$ cat config.mk
export PLATFORM = ihp-sg13g2
export DESIGN_NAME = qr_givens_scheduler
export DESIGN_NICKNAME = d
export VERILOG_FILES = /design/src/rtl/qr_pkg.sv /design/src/rtl/qr_index_gen.sv /design/src/rtl/qr_givens_scheduler.sv
export SDC_FILE = /design/constraint.sdc
export NUM_CORES = 1
export LEC_CHECK = 0
export BUFFER_PORTS_ARGS = -buffer_cell sg13g2_buf_2
export CAP_MARGIN = 5
export CORE_MARGIN = 18
export CORE_UTILIZATION = 54
export CTS_CLUSTER_DIAMETER = 80
export DETAILED_ROUTE_END_ITERATION = 16
export HOLD_SLACK_MARGIN = 0.12
export PLACE_DENSITY = 0.87
export SETUP_SLACK_MARGIN = 0.3
export SKIP_CTS_REPAIR_TIMING = 1
export SYNTH_ARGS = -nofsm -noshare
export SYNTH_HDL_FRONTEND = slang
export SYNTH_SLANG_ARGS = --single-unit
$ cat constraint.sdc
create_clock -name clk -period 2.6 [get_ports clk]
set_clock_uncertainty 0.2 [all_clocks]
set_input_delay 0.52 -clock clk [delete_from_list [all_inputs] [get_ports clk]]
set_output_delay 0.52 -clock clk [all_outputs]
set_load 0.01 [all_outputs]
$ cat src/rtl/qr_pkg.sv
// Shared state encoding, CORDIC mode constants and schedule-size helper for the
// Givens QR scheduler.
package qr_pkg;

    typedef enum logic [2:0] {
        ST_IDLE,
        ST_ISSUE,
        ST_WAIT,
        ST_WRITE,
        ST_NEXT,
        ST_FIN
    } state_t;

    localparam logic MODE_VEC = 1'b0;
    localparam logic MODE_ROT = 1'b1;

    // Engine operations in one full N x N decomposition.
    function automatic int total_ops(input int n);
        int acc;
        acc = 0;
        for (int j = 0; j < n - 1; j++) begin
            acc += (n - 1 - j) * (n - j);
        end
        return acc;
    endfunction

endpackage

$ cat src/rtl/qr_index_gen.sv
// Loop counters for the Givens schedule: column-major annihilation j, row pair
// (i-1, i) walking upward, and the column currently being processed.
module qr_index_gen
    import qr_pkg::*;
#(
    parameter int N  = 4,
    parameter int AW = $clog2(N)
) (
    input  logic          clk,
    input  logic          rst_n,
    input  logic          load,
    input  logic          advance,
    output logic [AW-1:0] row_a,
    output logic [AW-1:0] row_b,
    output logic [AW-1:0] col,
    output logic          mode,
    output logic          last
);

    localparam logic [AW-1:0] IDX_ONE  = AW'(1);
    localparam logic [AW-1:0] IDX_LAST = AW'(N - 1);
    localparam logic [AW-1:0] IDX_PEN  = AW'(N - 2);

    logic [AW-1:0] j;
    logic          col_done;
    logic          pair_done;

    // row_a is kept as its own register so the upper row address never has to
    // be derived by subtraction from row_b.
    assign col_done  = (col == IDX_LAST);
    assign pair_done = (row_a == j);
    assign last      = col_done && pair_done && (j == IDX_PEN);
    assign mode      = (col == j) ? MODE_VEC : MODE_ROT;

    // NOTE: non-blocking assignments here so every counter sees the pre-edge
    // value of the others when the nested-loop carry ripples.
    always_ff @(posedge clk or negedge rst_n) begin
        if (!rst_n) begin
            j     <= '0;
            row_a <= '0;
            row_b <= '0;
            col   <= '0;
        end else if (load) begin
            j     <= '0;
            row_a <= IDX_PEN;
            row_b <= IDX_LAST;
            col   <= '0;
        end else if (advance) begin
            if (!col_done) begin
                col <= col + IDX_ONE;
            end else if (!pair_done) begin
                row_a <= row_a - IDX_ONE;
                row_b <= row_b - IDX_ONE;
                col   <= j;
            end else if (last) begin
                j     <= '0;
                row_a <= '0;
                row_b <= '0;
                col   <= '0;
            end else begin
                j     <= j + IDX_ONE;
                row_a <= IDX_PEN;
                row_b <= IDX_LAST;
                col   <= j + IDX_ONE;
            end
        end
    end

endmodule

$ cat src/rtl/qr_givens_scheduler.sv
// Givens-rotation QR scheduler: sequences one shared iterative CORDIC engine
// through the vectoring/rotation schedule against an external matrix bank.
module qr_givens_scheduler
    import qr_pkg::*;
#(
    parameter int N    = 4,
    parameter int DW   = 8,
    parameter int ITER = 6,
    parameter int AW   = $clog2(N)
) (
    input  logic            clk,
    input  logic            rst_n,
    input  logic            start,
    output logic            busy,
    output logic            done,
    output logic [AW-1:0]   rd_row_a,
    output logic [AW-1:0]   rd_row_b,
    output logic [AW-1:0]   rd_col,
    input  logic [DW-1:0]   rd_data_a,
    input  logic [DW-1:0]   rd_data_b,
    output logic            wr_en,
    output logic [AW-1:0]   wr_row_a,
    output logic [AW-1:0]   wr_row_b,
    output logic [AW-1:0]   wr_col,
    output logic [DW-1:0]   wr_data_a,
    output logic [DW-1:0]   wr_data_b,
    output logic            cordic_go,
    output logic            cordic_mode,
    output logic [DW-1:0]   cordic_x,
    output logic [DW-1:0]   cordic_y,
    output logic [ITER-1:0] cordic_dir_in,
    input  logic            cordic_done,
    input  logic [DW-1:0]   cordic_xo,
    input  logic [DW-1:0]   cordic_yo,
    input  logic [ITER-1:0] cordic_dir_out
);

    state_t        state;
    logic          idx_load;
    logic          idx_advance;
    logic          idx_last;
    logic          idx_mode;
    logic [AW-1:0] idx_row_a;
    logic [AW-1:0] idx_row_b;
    logic [AW-1:0] idx_col;

    assign idx_load    = (state == ST_IDLE) && start;
    assign idx_advance = (state == ST_NEXT);

    qr_index_gen #(
        .N  (N),
        .AW (AW)
    ) u_index_gen (
        .clk     (clk),
        .rst_n   (rst_n),
        .load    (idx_load),
        .advance (idx_advance),
        .row_a   (idx_row_a),
        .row_b   (idx_row_b),
        .col     (idx_col),
        .mode    (idx_mode),
        .last    (idx_last)
    );

    // Counters only move in NEXT, so addresses and mode are steady through
    // ISSUE, WAIT and WRITE of each op.
    assign rd_row_a    = idx_row_a;
    assign rd_row_b    = idx_row_b;
    assign rd_col      = idx_col;
    assign cordic_mode = idx_mode;

    // Operands are registered at the end of ISSUE, so cordic_go rises in the
    // same cycle the engine first sees valid, stable operands.
    always_ff @(posedge clk or negedge rst_n) begin
        if (!rst_n) begin
            state         <= ST_IDLE;
            busy          <= 1'b0;
            done          <= 1'b0;
            wr_en         <= 1'b0;
            cordic_go     <= 1'b0;
            cordic_x      <= '0;
            cordic_y      <= '0;
            cordic_dir_in <= '0;
            wr_row_a      <= '0;
            wr_row_b      <= '0;
            wr_col        <= '0;
            wr_data_a     <= '0;
            wr_data_b     <= '0;
        end else begin
            cordic_go <= 1'b0;
            wr_en     <= 1'b0;
            done      <= 1'b0;
            case (state)
                ST_IDLE: begin
                    if (start) begin
                        busy  <= 1'b1;
                        state <= ST_ISSUE;
                    end
                end
                ST_ISSUE: begin
                    cordic_x  <= rd_data_a;
                    cordic_y  <= rd_data_b;
                    cordic_go <= 1'b1;
                    state     <= ST_WAIT;
                end
                ST_WAIT: begin
                    if (cordic_done) begin
                        wr_en     <= 1'b1;
                        wr_row_a  <= idx_row_a;
                        wr_row_b  <= idx_row_b;
                        wr_col    <= idx_col;
                        wr_data_a <= cordic_xo;
                        // The vectoring op annihilates the lower element exactly.
                        wr_data_b <= (idx_mode == MODE_VEC) ? '0 : cordic_yo;
                        if (idx_mode == MODE_VEC) begin
                            cordic_dir_in <= cordic_dir_out;
                        end
                        state <= ST_WRITE;
                    end
                end
                ST_WRITE: begin
                    state <= ST_NEXT;
                end
                ST_NEXT: begin
                    if (idx_last) begin
                        done  <= 1'b1;
                        state <= ST_FIN;
                    end else begin
                        state <= ST_ISSUE;
                    end
                end
                ST_FIN: begin
                    busy  <= 1'b0;
                    state <= ST_IDLE;
                end
                default: begin
                    state <= ST_IDLE;
                end
            endcase
        end
    end

endmodule

Yosys cells after proc, flatten, opt, wreduce, memory -nomap -nowiden. Index checks and enable logic that the tools add are counted.

Add/subtract/negate cells: 4. Equal/unequal tests: 11. Reductions and logical operators: 12. Mux-type cells: 31.

Operator list (number): 2-bit two-way mux (18); 3-bit one-hot mux with 5 select lines (1); 3-bit two-way mux (3); 8-bit two-way mux (1); 2-bit AND reduction (4); 1-bit two-way mux (7); 3-bit by 2-bit equality test with 1-bit output, second input constant (2); 3-bit equality test, second input constant (2); 2-bit nonzero test (3); 2-bit by 1-bit adder with 2-bit output, second input constant (2); 2-bit equality test (2); 2-bit equality test, second input constant (2); 2-bit inequality test, second input constant (2); 2-bit by 1-bit subtractor with 2-bit output, second input constant (2); 3-bit by 1-bit equality test with 1-bit output, second input constant (1); 1-bit logical AND (3); 3-bit zero test (1); 3-bit AND reduction (1); 1-bit one-hot mux with 2 select lines (1).

Input bits: 42. Output and inout port bits: 55. Word-level logic and storage cells: 75. Register bits after elaboration: 59.

Logic depth before layout (Yosys ltp). Gate-level depths: netlist (run 1).

Word-level depth: 8. Mapped depth: 7. Gate-level depth less buffers: 5.

Cells and area by module. Synthesis (run 1) repeated with hierarchy kept, for this count alone.

Cell total of the unflattened synthesis: 204. Area total of the unflattened synthesis: 4824.5 sq um.

By module, submodules not included: qr_givens_scheduler (cells each 130, area an instance 3661.5 sq um, instances 1, seq. area each 2498.4 sq um); qr_index_gen (cells each 74, area an instance 1163.0 sq um, instances 1, seq. area each 391.9 sq um).

Least setup slack after synthesis (run 1). Ideal clock, no wire load.

Path type: input to register. Start: input port cordic_done. End: register cordic_dir_in[0]. Library setup time: 0.122 ns. Arrival time: 1.187 ns. Stages on the path: 7. Setup slack: 1.091 ns. Data required time: 2.278 ns. Buffers on the path: 2. Path through: nor2b_1 > nand3_1 > buf_4 > inv_4 > and2_1 > buf_8 > mux2_1.

Longest elaborated chain between the ends: 1.

RTL lines: from (decl) (line qr_givens_scheduler.sv:32) `input logic cordic_done,`; 3-bit AND reduction (no line); to (signal assigned) (line qr_givens_scheduler.sv:116) `cordic_dir_in <= cordic_dir_out;`; to (decl) (line qr_givens_scheduler.sv:31) `output logic [ITER-1:0] cordic_dir_in,`.

Every way passes these cells. A chain may end at the register's enable or synchronous reset.

Worst setup path in the final report (run 1).
Start: register u_index_gen.col[0]. End: output port cordic_mode.

Longest elaborated chain between the ends: 2.

RTL lines: from (decl) (line qr_index_gen.sv:15) `output logic [AW-1:0] col,`; from (signal assigned) (line qr_index_gen.sv:50) `col <= col + IDX_ONE;`; from (signal assigned) (line qr_index_gen.sv:54) `col <= j;`; from (signal assigned) (line qr_index_gen.sv:64) `col <= j + IDX_ONE;`; 2-bit equality test (line qr_index_gen.sv:33) `assign mode = (col == j) ? MODE_VEC : MODE_ROT;`; 1-bit two-way mux (line qr_index_gen.sv:33); to (decl) (line qr_givens_scheduler.sv:28) `output logic cordic_mode,`.

Every way passes these cells.

==> results by group, run 1 <==
Global route
  – Gr usage total: 7.47%
  – Largest net degree at the start of global routing: 17
  – Vias in the first global route: 1869
  – First-pass GRT wire length: 12.9 mm
  – GR Overflow Total: 0
  – Initial antenna violation count: 0

Timing
  – Worst slew pin tran: 0.306 ns
  – Relative slew slack: 87.8%
  – Fmax: 540 MHz
  – RSZ-0062 raised after global routing: false
  – Final hold slack: 0.0944 ns
  – Worst setup margin: 0.748 ns
  – Slew Limit Fails: 0
  – Setup Viol. Count Final: 0
  – Hold Fails Final Rpt: 0
  – Setup TNS Final: 0 ns
  – Min Clock Period, post-route: 1.85 ns
  – Max-fanout violation count: 1
  – Part of the cycle the worst path needs: 71.2%

Power and ir drop
  – VDD IR max: 4.30 mV
  – Lkg Pwr: 196 nW
  – PD cells: 581 nW/um^2

Synth
  – Unique masters post-synth: 28
  – Syn Nets: 241
  – Syn avg cell area: 23.1 sq um
  – Synthesis-stage register bit count: 59
  – Post-Syn Area: 4590 sq um
  – Post-Syn Instances: 199
  – YS warnings: 1
  – Register area share after synthesis: 62.9%

Route
  – Antenna viol nets, final: 0
  – Drt first pass iters: 4
  – WL Metal2: 4.96 mm
  – Routed vias/inst: 5.53
  – Avg WL per Cell: 26.4 microns
  – Initial DRC Count: 130
  – DR top layer: Metal4
  – WL Metal4: 49 microns
  – DRT Wirelength: 8.70 mm
  – WL Metal3: 3.69 mm
  – Vias: 1825
  – # DRC: 0

Critical path
  – Crit-path max FO: 7
  – FF-to-FF End: cordic_y[4]
  – CP arrival: 1.13 ns
  – Reg-to-reg startpoint: state[0]
  – R2r worst-path depth: 5
  – Required time of the critical path: 1.88 ns
  – CP Class: reg2out
  – Type of element launching the critical path: flip-flop
  – Critical Path Sink Type: output pin
  – Register-to-register path setup slack: 1.13 ns

Die
  – Die footprint: 16400 sq um
  – Core footprint: 8320 sq um
  – Tap cell count: 0
  – IO Pins: 97
  – Starting Density: 55.2%
  – Die H: 128 microns
  – Row count: 24
  – Die width: 128 microns

Finish
  – Area growth from synthesis to layout: 28.2%
  – Multi-input logic area: 1490 sq um
  – Post-route core utilization: 70.8%
  – Antenna diodes: 0
  – Fraction of layout cells with a size suffix above 1: 36.1%
  – Most common cell after layout, fill and taps aside: buf_2
  – Most frequent cells in the layout: buf_2, dfrbpq_1, mux2_1
  – Fillers: 382
  – Sequential Area: 2890 sq um
  – Fin nets: 369
  – Post-route cell area: 5890 sq um

Clock tree
  – Sinks on Clock Net: 59
  – CTS H-Tree Depth: 4
  – Worst skew pair latency: 0.33 ns
  – Clock Root Buffer: buf_4
  – CTS max path bufs: 2
  – CTS tree: done
  – Total CTS buffers: 17
  – Worst-path clk slew: 0.03 ns

Min path
  – Hold path depth: 2
  – Min-delay src: wr_data_b[5]
  – Hold Path Class: reg2reg
  – Worst Hold Path EP: wr_data_b[5]

Flow run
  – Max_cap viols: 0

Placement
  – Dpl hpwl: 6.85 mm
  – Gp weighted congestion: 0.489
  – Post-place setup slack: 0.872 ns
  – Port Buffers: 96
  – Area after DPL: 5430 sq um

Run status
  – Failing checks: fanout limit
  – Status: finished with violations
final cells by class:
cell class                 count  area share [%]
sequential                    59            49.1
multi-input combinational    125            25.3
timing repair buffer         118            17.8
clock buffer                  17            6.66
inverter                       6           0.647
clock inverter                 5           0.462
per-layer routing:
metal	global-route usage [%]	vias to the layer above
Metal1	-	998
Metal2	20.0	813
Metal3	11.0	14
Metal4	0	0
Metal5	0	-
logic make-up after synthesis:
logic type	count (synthesis)	share of synthesized area (%)
and+or+nand+nor	52	9.80
xor gates and xnor gates	5	1.58
buffers and inverters	15	4.66
muxes	37	14.7
AOI/OAI and AO/OA	31	6.36
DFF	59	62.9
worst max path at each step:
stage                                   from          endpoint  slack (ns)
after floorplan                  cordic_done  cordic_dir_in[0]        1.09
after global placement           cordic_done      wr_data_b[6]        0.96
after detailed placement         cordic_done      wr_data_b[3]        0.87
after CTS                 u_index_gen.col[0]       cordic_mode        0.73
after global routing      u_index_gen.col[0]       cordic_mode        0.63
final                     u_index_gen.col[0]       cordic_mode        0.75
through the flow:
stage | power [mW] | std cells
final | 3.42 | 330
after global routing | 3.59 | 330
after global placement | 2.68 | 306
after detailed placement | 2.71 | 306
after CTS | 3.44 | 328
after floorplan | 2.35 | 199
power by group:
group	switching, mW	internal, mW
clock network	0.251	0.468
logic	0.389	0.463
registers	0.141	1.71
total	0.782	2.64
worst max-delay path: stages, from the launching register on:
cell and delay [ns]:
dfrbpq_1 0.24, xor2_1 0.14, nor2_2 0.11, buf_1 0.18, inv_1 0.06, buf_2 0.09
synth_stat cells, drive strengths merged:
cell type  count  area (sq um)
mux2          37           673
nor2b          3          27.2
dfrbpq        59          2890
a22oi          1          10.8
xnor2          1          14.5
inv            6          38.1
nand4          1          10.9
nand3b         2          25.4
xor2           4          58.1
buf            9           176
and2           2          18.1
o21ai         22           200
nor2           8          65.3
a21oi          6          54.4
a21o           1          12.7
nand2         21           152
and3           2          25.4
nor3           3          34.5
nand3         10          90.7
a221oi         1          14.5
registers in the layout, indices dropped and copies added, names as in the netlist, 2 cells and up:
register / count
cordic_dir_in: 6
cordic_x: 8
cordic_y: 8
state: 3
u_index_gen.col: 2
u_index_gen.j: 2
u_index_gen.row_a: 2
u_index_gen.row_b: 2
wr_col: 2
wr_data_a: 8
wr_data_b: 8
wr_row_a: 2
wr_row_b: 2
Power figures use the tool's default switching activity.
==> inputs of run 2 (changes only) <==
--- a/config.mk
+++ b/config.mk
@@ -5,14 +5,15 @@
 export SDC_FILE = /design/constraint.sdc
 export NUM_CORES = 1
 export LEC_CHECK = 0
+export ABC_AREA = 1
 export BUFFER_PORTS_ARGS = -buffer_cell sg13g2_buf_2
 export CAP_MARGIN = 5
 export CORE_MARGIN = 18
-export CORE_UTILIZATION = 54
+export CORE_UTILIZATION = 45
 export CTS_CLUSTER_DIAMETER = 80
 export DETAILED_ROUTE_END_ITERATION = 16
 export HOLD_SLACK_MARGIN = 0.12
-export PLACE_DENSITY = 0.87
+export PLACE_DENSITY = 0.77
 export SETUP_SLACK_MARGIN = 0.3
 export SKIP_CTS_REPAIR_TIMING = 1
 export SYNTH_ARGS = -nofsm -noshare
==> constraint.sdc (replaced) <==
create_clock -name clk -period 1.6 [get_ports clk]
set_clock_uncertainty 0.2 [all_clocks]
set_input_delay 0.32 -clock clk [delete_from_list [all_inputs] [get_ports clk]]
set_output_delay 0.32 -clock clk [all_outputs]
set_load 0.01 [all_outputs]
==> results by group, run 2 <==
Timing
  – Slew Limit Fails: 0
  – Max-fanout violation count: 1
  – Hold Fails Final Rpt: 0
  – Final hold slack: 0.0932 ns
  – Setup TNS Final: 0 ns
  – Worst setup margin: 0.210 ns
  – Setup Viol. Count Final: 0
  – Worst slew pin tran: 0.239 ns
  – Min Clock Period, post-route: 1.39 ns
  – RSZ-0062 raised after global routing: true
  – Part of the cycle the worst path needs: 86.9%
  – Relative slew slack: 90.5%
  – Fmax: 719 MHz

Finish
  – Antenna diodes: 0
  – Fillers: 410
  – Most common cell after layout, fill and taps aside: buf_2
  – Fin nets: 457
  – Post-route core utilization: 70.1%
  – Layout Cells excl Fill: 418
  – Post-route cell area: 6840 sq um
  – Most frequent cells in the layout: buf_2, dfrbpq_1, dlygate4sd3_1
  – Area growth from synthesis to layout: 52.7%
  – Multi-input logic area: 1440 sq um
  – Sequential Area: 2900 sq um
  – Fraction of layout cells with a size suffix above 1: 35.4%

Synth
  – Syn Nets: 262
  – Post-Syn Area: 4480 sq um
  – Dominant cell type by area after synthesis: dfrbpq_1
  – YS warnings: 1
  – Unique masters post-synth: 19
  – Area contributors post-synth: dfrbpq_1, mux2_1, nand2_1
  – Synthesis-stage register bit count: 59
  – Ys flop type: dfrbpq_1
  – Synth top area share: 64.5%
  – Register area share after synthesis: 64.5%
  – Most numerous cell in the Yosys netlist: dfrbpq_1
  – Commonest cells post-synth: dfrbpq_1, mux2_1, nand2_1, inv_1, o21ai_1
  – Post-Syn Instances: 220
  – Syn avg cell area: 20.4 sq um

Placement
  – Post-place setup slack: 0.283 ns
  – Inst Count DP: 327
  – Gp weighted congestion: 0.464
  – Port Buffers: 96
  – Area after DPL: 5430 sq um
  – Dpl hpwl: 7.17 mm

Route
  – Vias: 2323
  – WL Metal2: 6.68 mm
  – # DRC: 0
  – WL Metal4: 465 microns
  – DRT Wirelength: 11.2 mm
  – Routed vias/inst: 5.56
  – Drt first pass iters: 4
  – Avg WL per Cell: 26.9 microns
  – Antenna viol nets, final: 0
  – WL Metal3: 4.08 mm
  – Initial DRC Count: 212

Die
  – Core footprint: 9770 sq um
  – Die width: 136 microns
  – Die H: 136 microns
  – Row count: 26
  – IO Pins: 97
  – Die footprint: 18400 sq um
  – Tap cell count: 0
  – Starting Density: 45.9%

Critical path
  – Crit-path max FO: 3
  – Top delay family on crit path: flip-flops
  – Crit path cell chain: inv_4 -> nand2_2 -> a21oi_2 -> nand2_2 -> buf_2
  – Reg-to-reg startpoint: u_index_gen.j[0]
  – Critical Path Sink Type: output pin
  – Cell mode on critical path: nand2_2
  – Register-to-register path setup slack: 0.28 ns
  – CP arrival: 0.87 ns
  – CP max stage delay: 0.20 ns
  – R2r worst-path depth: 8
  – Worst Path Buf+Inv: 2
  – Type of element launching the critical path: flip-flop
  – CP Class: reg2out
  – Required time of the critical path: 1.08 ns
  – FF-to-FF End: u_index_gen.row_b[0]
  – Slowest CP cell: dfrbpq_2

Run status
  – Status: finished with violations
  – Failing checks: fanout limit

Power and ir drop
  – Tot Pwr: 6.61 mW
  – PD cells: 966 nW/um^2
  – Lkg Pwr: 250 nW
  – VDD IR max: 7.62 mV

Global route
  – Initial antenna violation count: 0
  – First-pass GRT wire length: 13.6 mm
  – Largest net degree at the start of global routing: 17
  – Vias in the first global route: 2032
  – GR Overflow Total: 0
  – Gr usage total: 6.97%

Clock tree
  – Total CTS buffers: 17
  – CTS tree: done
  – CTS H-Tree Depth: 4
  – Sinks on Clock Net: 59
  – Clock Root Buffer: buf_4
  – Worst-path clk slew: 0.03 ns
  – Worst skew pair latency: 0.33 ns
  – CTS max path bufs: 2

Min path
  – Min-delay src: wr_data_b[4]
  – Hold Path Class: reg2reg
  – Hold path depth: 2
  – Worst Hold Path EP: wr_data_b[4]

Flow run
  – Max_cap viols: 0
==> run 2: routing by layer <==
metal	part of all wire [%]	track usage (%)
Metal2	59	19.2
Metal3	36	9.79
Metal4	4.1	0.0517
Metal5	0.15	0
==> run 2: report_power, final <==
group          internal (mW)  switching, mW
Sequential              2.95          0.286
Combinational           1.12           1.07
Clock                  0.760          0.425
Total                   4.83           1.78
==> run 2: final cells by class <==
type	count	area share, %
clock buffer	17	5.73
sequential	59	42.4
multi-input combinational	128	21.0
inverter	28	2.55
timing repair buffer	181	27.9
clock inverter	5	0.398
==> run 2: cell families (layout without fill, tap and decap cells) <==
| kind of cell | count (synthesis) | after routing | share of synthesized area, % |
|---|---|---|---|
| flip-flops | 59 | 59 | 64.5 |
| AO/OA/AOI/OAI | 30 | 30 | 6.19 |
| buffers and inverters | 33 | 231 | 4.45 |
| AND/OR/NAND/NOR | 64 | 64 | 11.4 |
| XOR/XNOR | 3 | 3 | 0.971 |
| multiplexers | 31 | 31 | 12.5 |
==> run 2: worst max-delay path by stage <==
stage | slack (ns) | startpoint | depth (start not counted) | to
floorplan | 0.48 | state[0] | 5 | cordic_x[6]
global placement | 0.31 | cordic_done | 6 | wr_row_b[1]
detailed placement | 0.28 | cordic_done | 6 | wr_row_b[0]
CTS | 0.07 | u_index_gen.col[1] | 5 | cordic_mode
global route | 0.15 | u_index_gen.j[1] | 5 | cordic_mode
finish | 0.21 | u_index_gen.col[1] | 5 | cordic_mode
==> run 2: worst min-delay path, cell delays in order, from the launching register on <==
cell	delay, ns
dfrbpq_1	0.17
nand2_1	0.04
o21ai_1	0.04
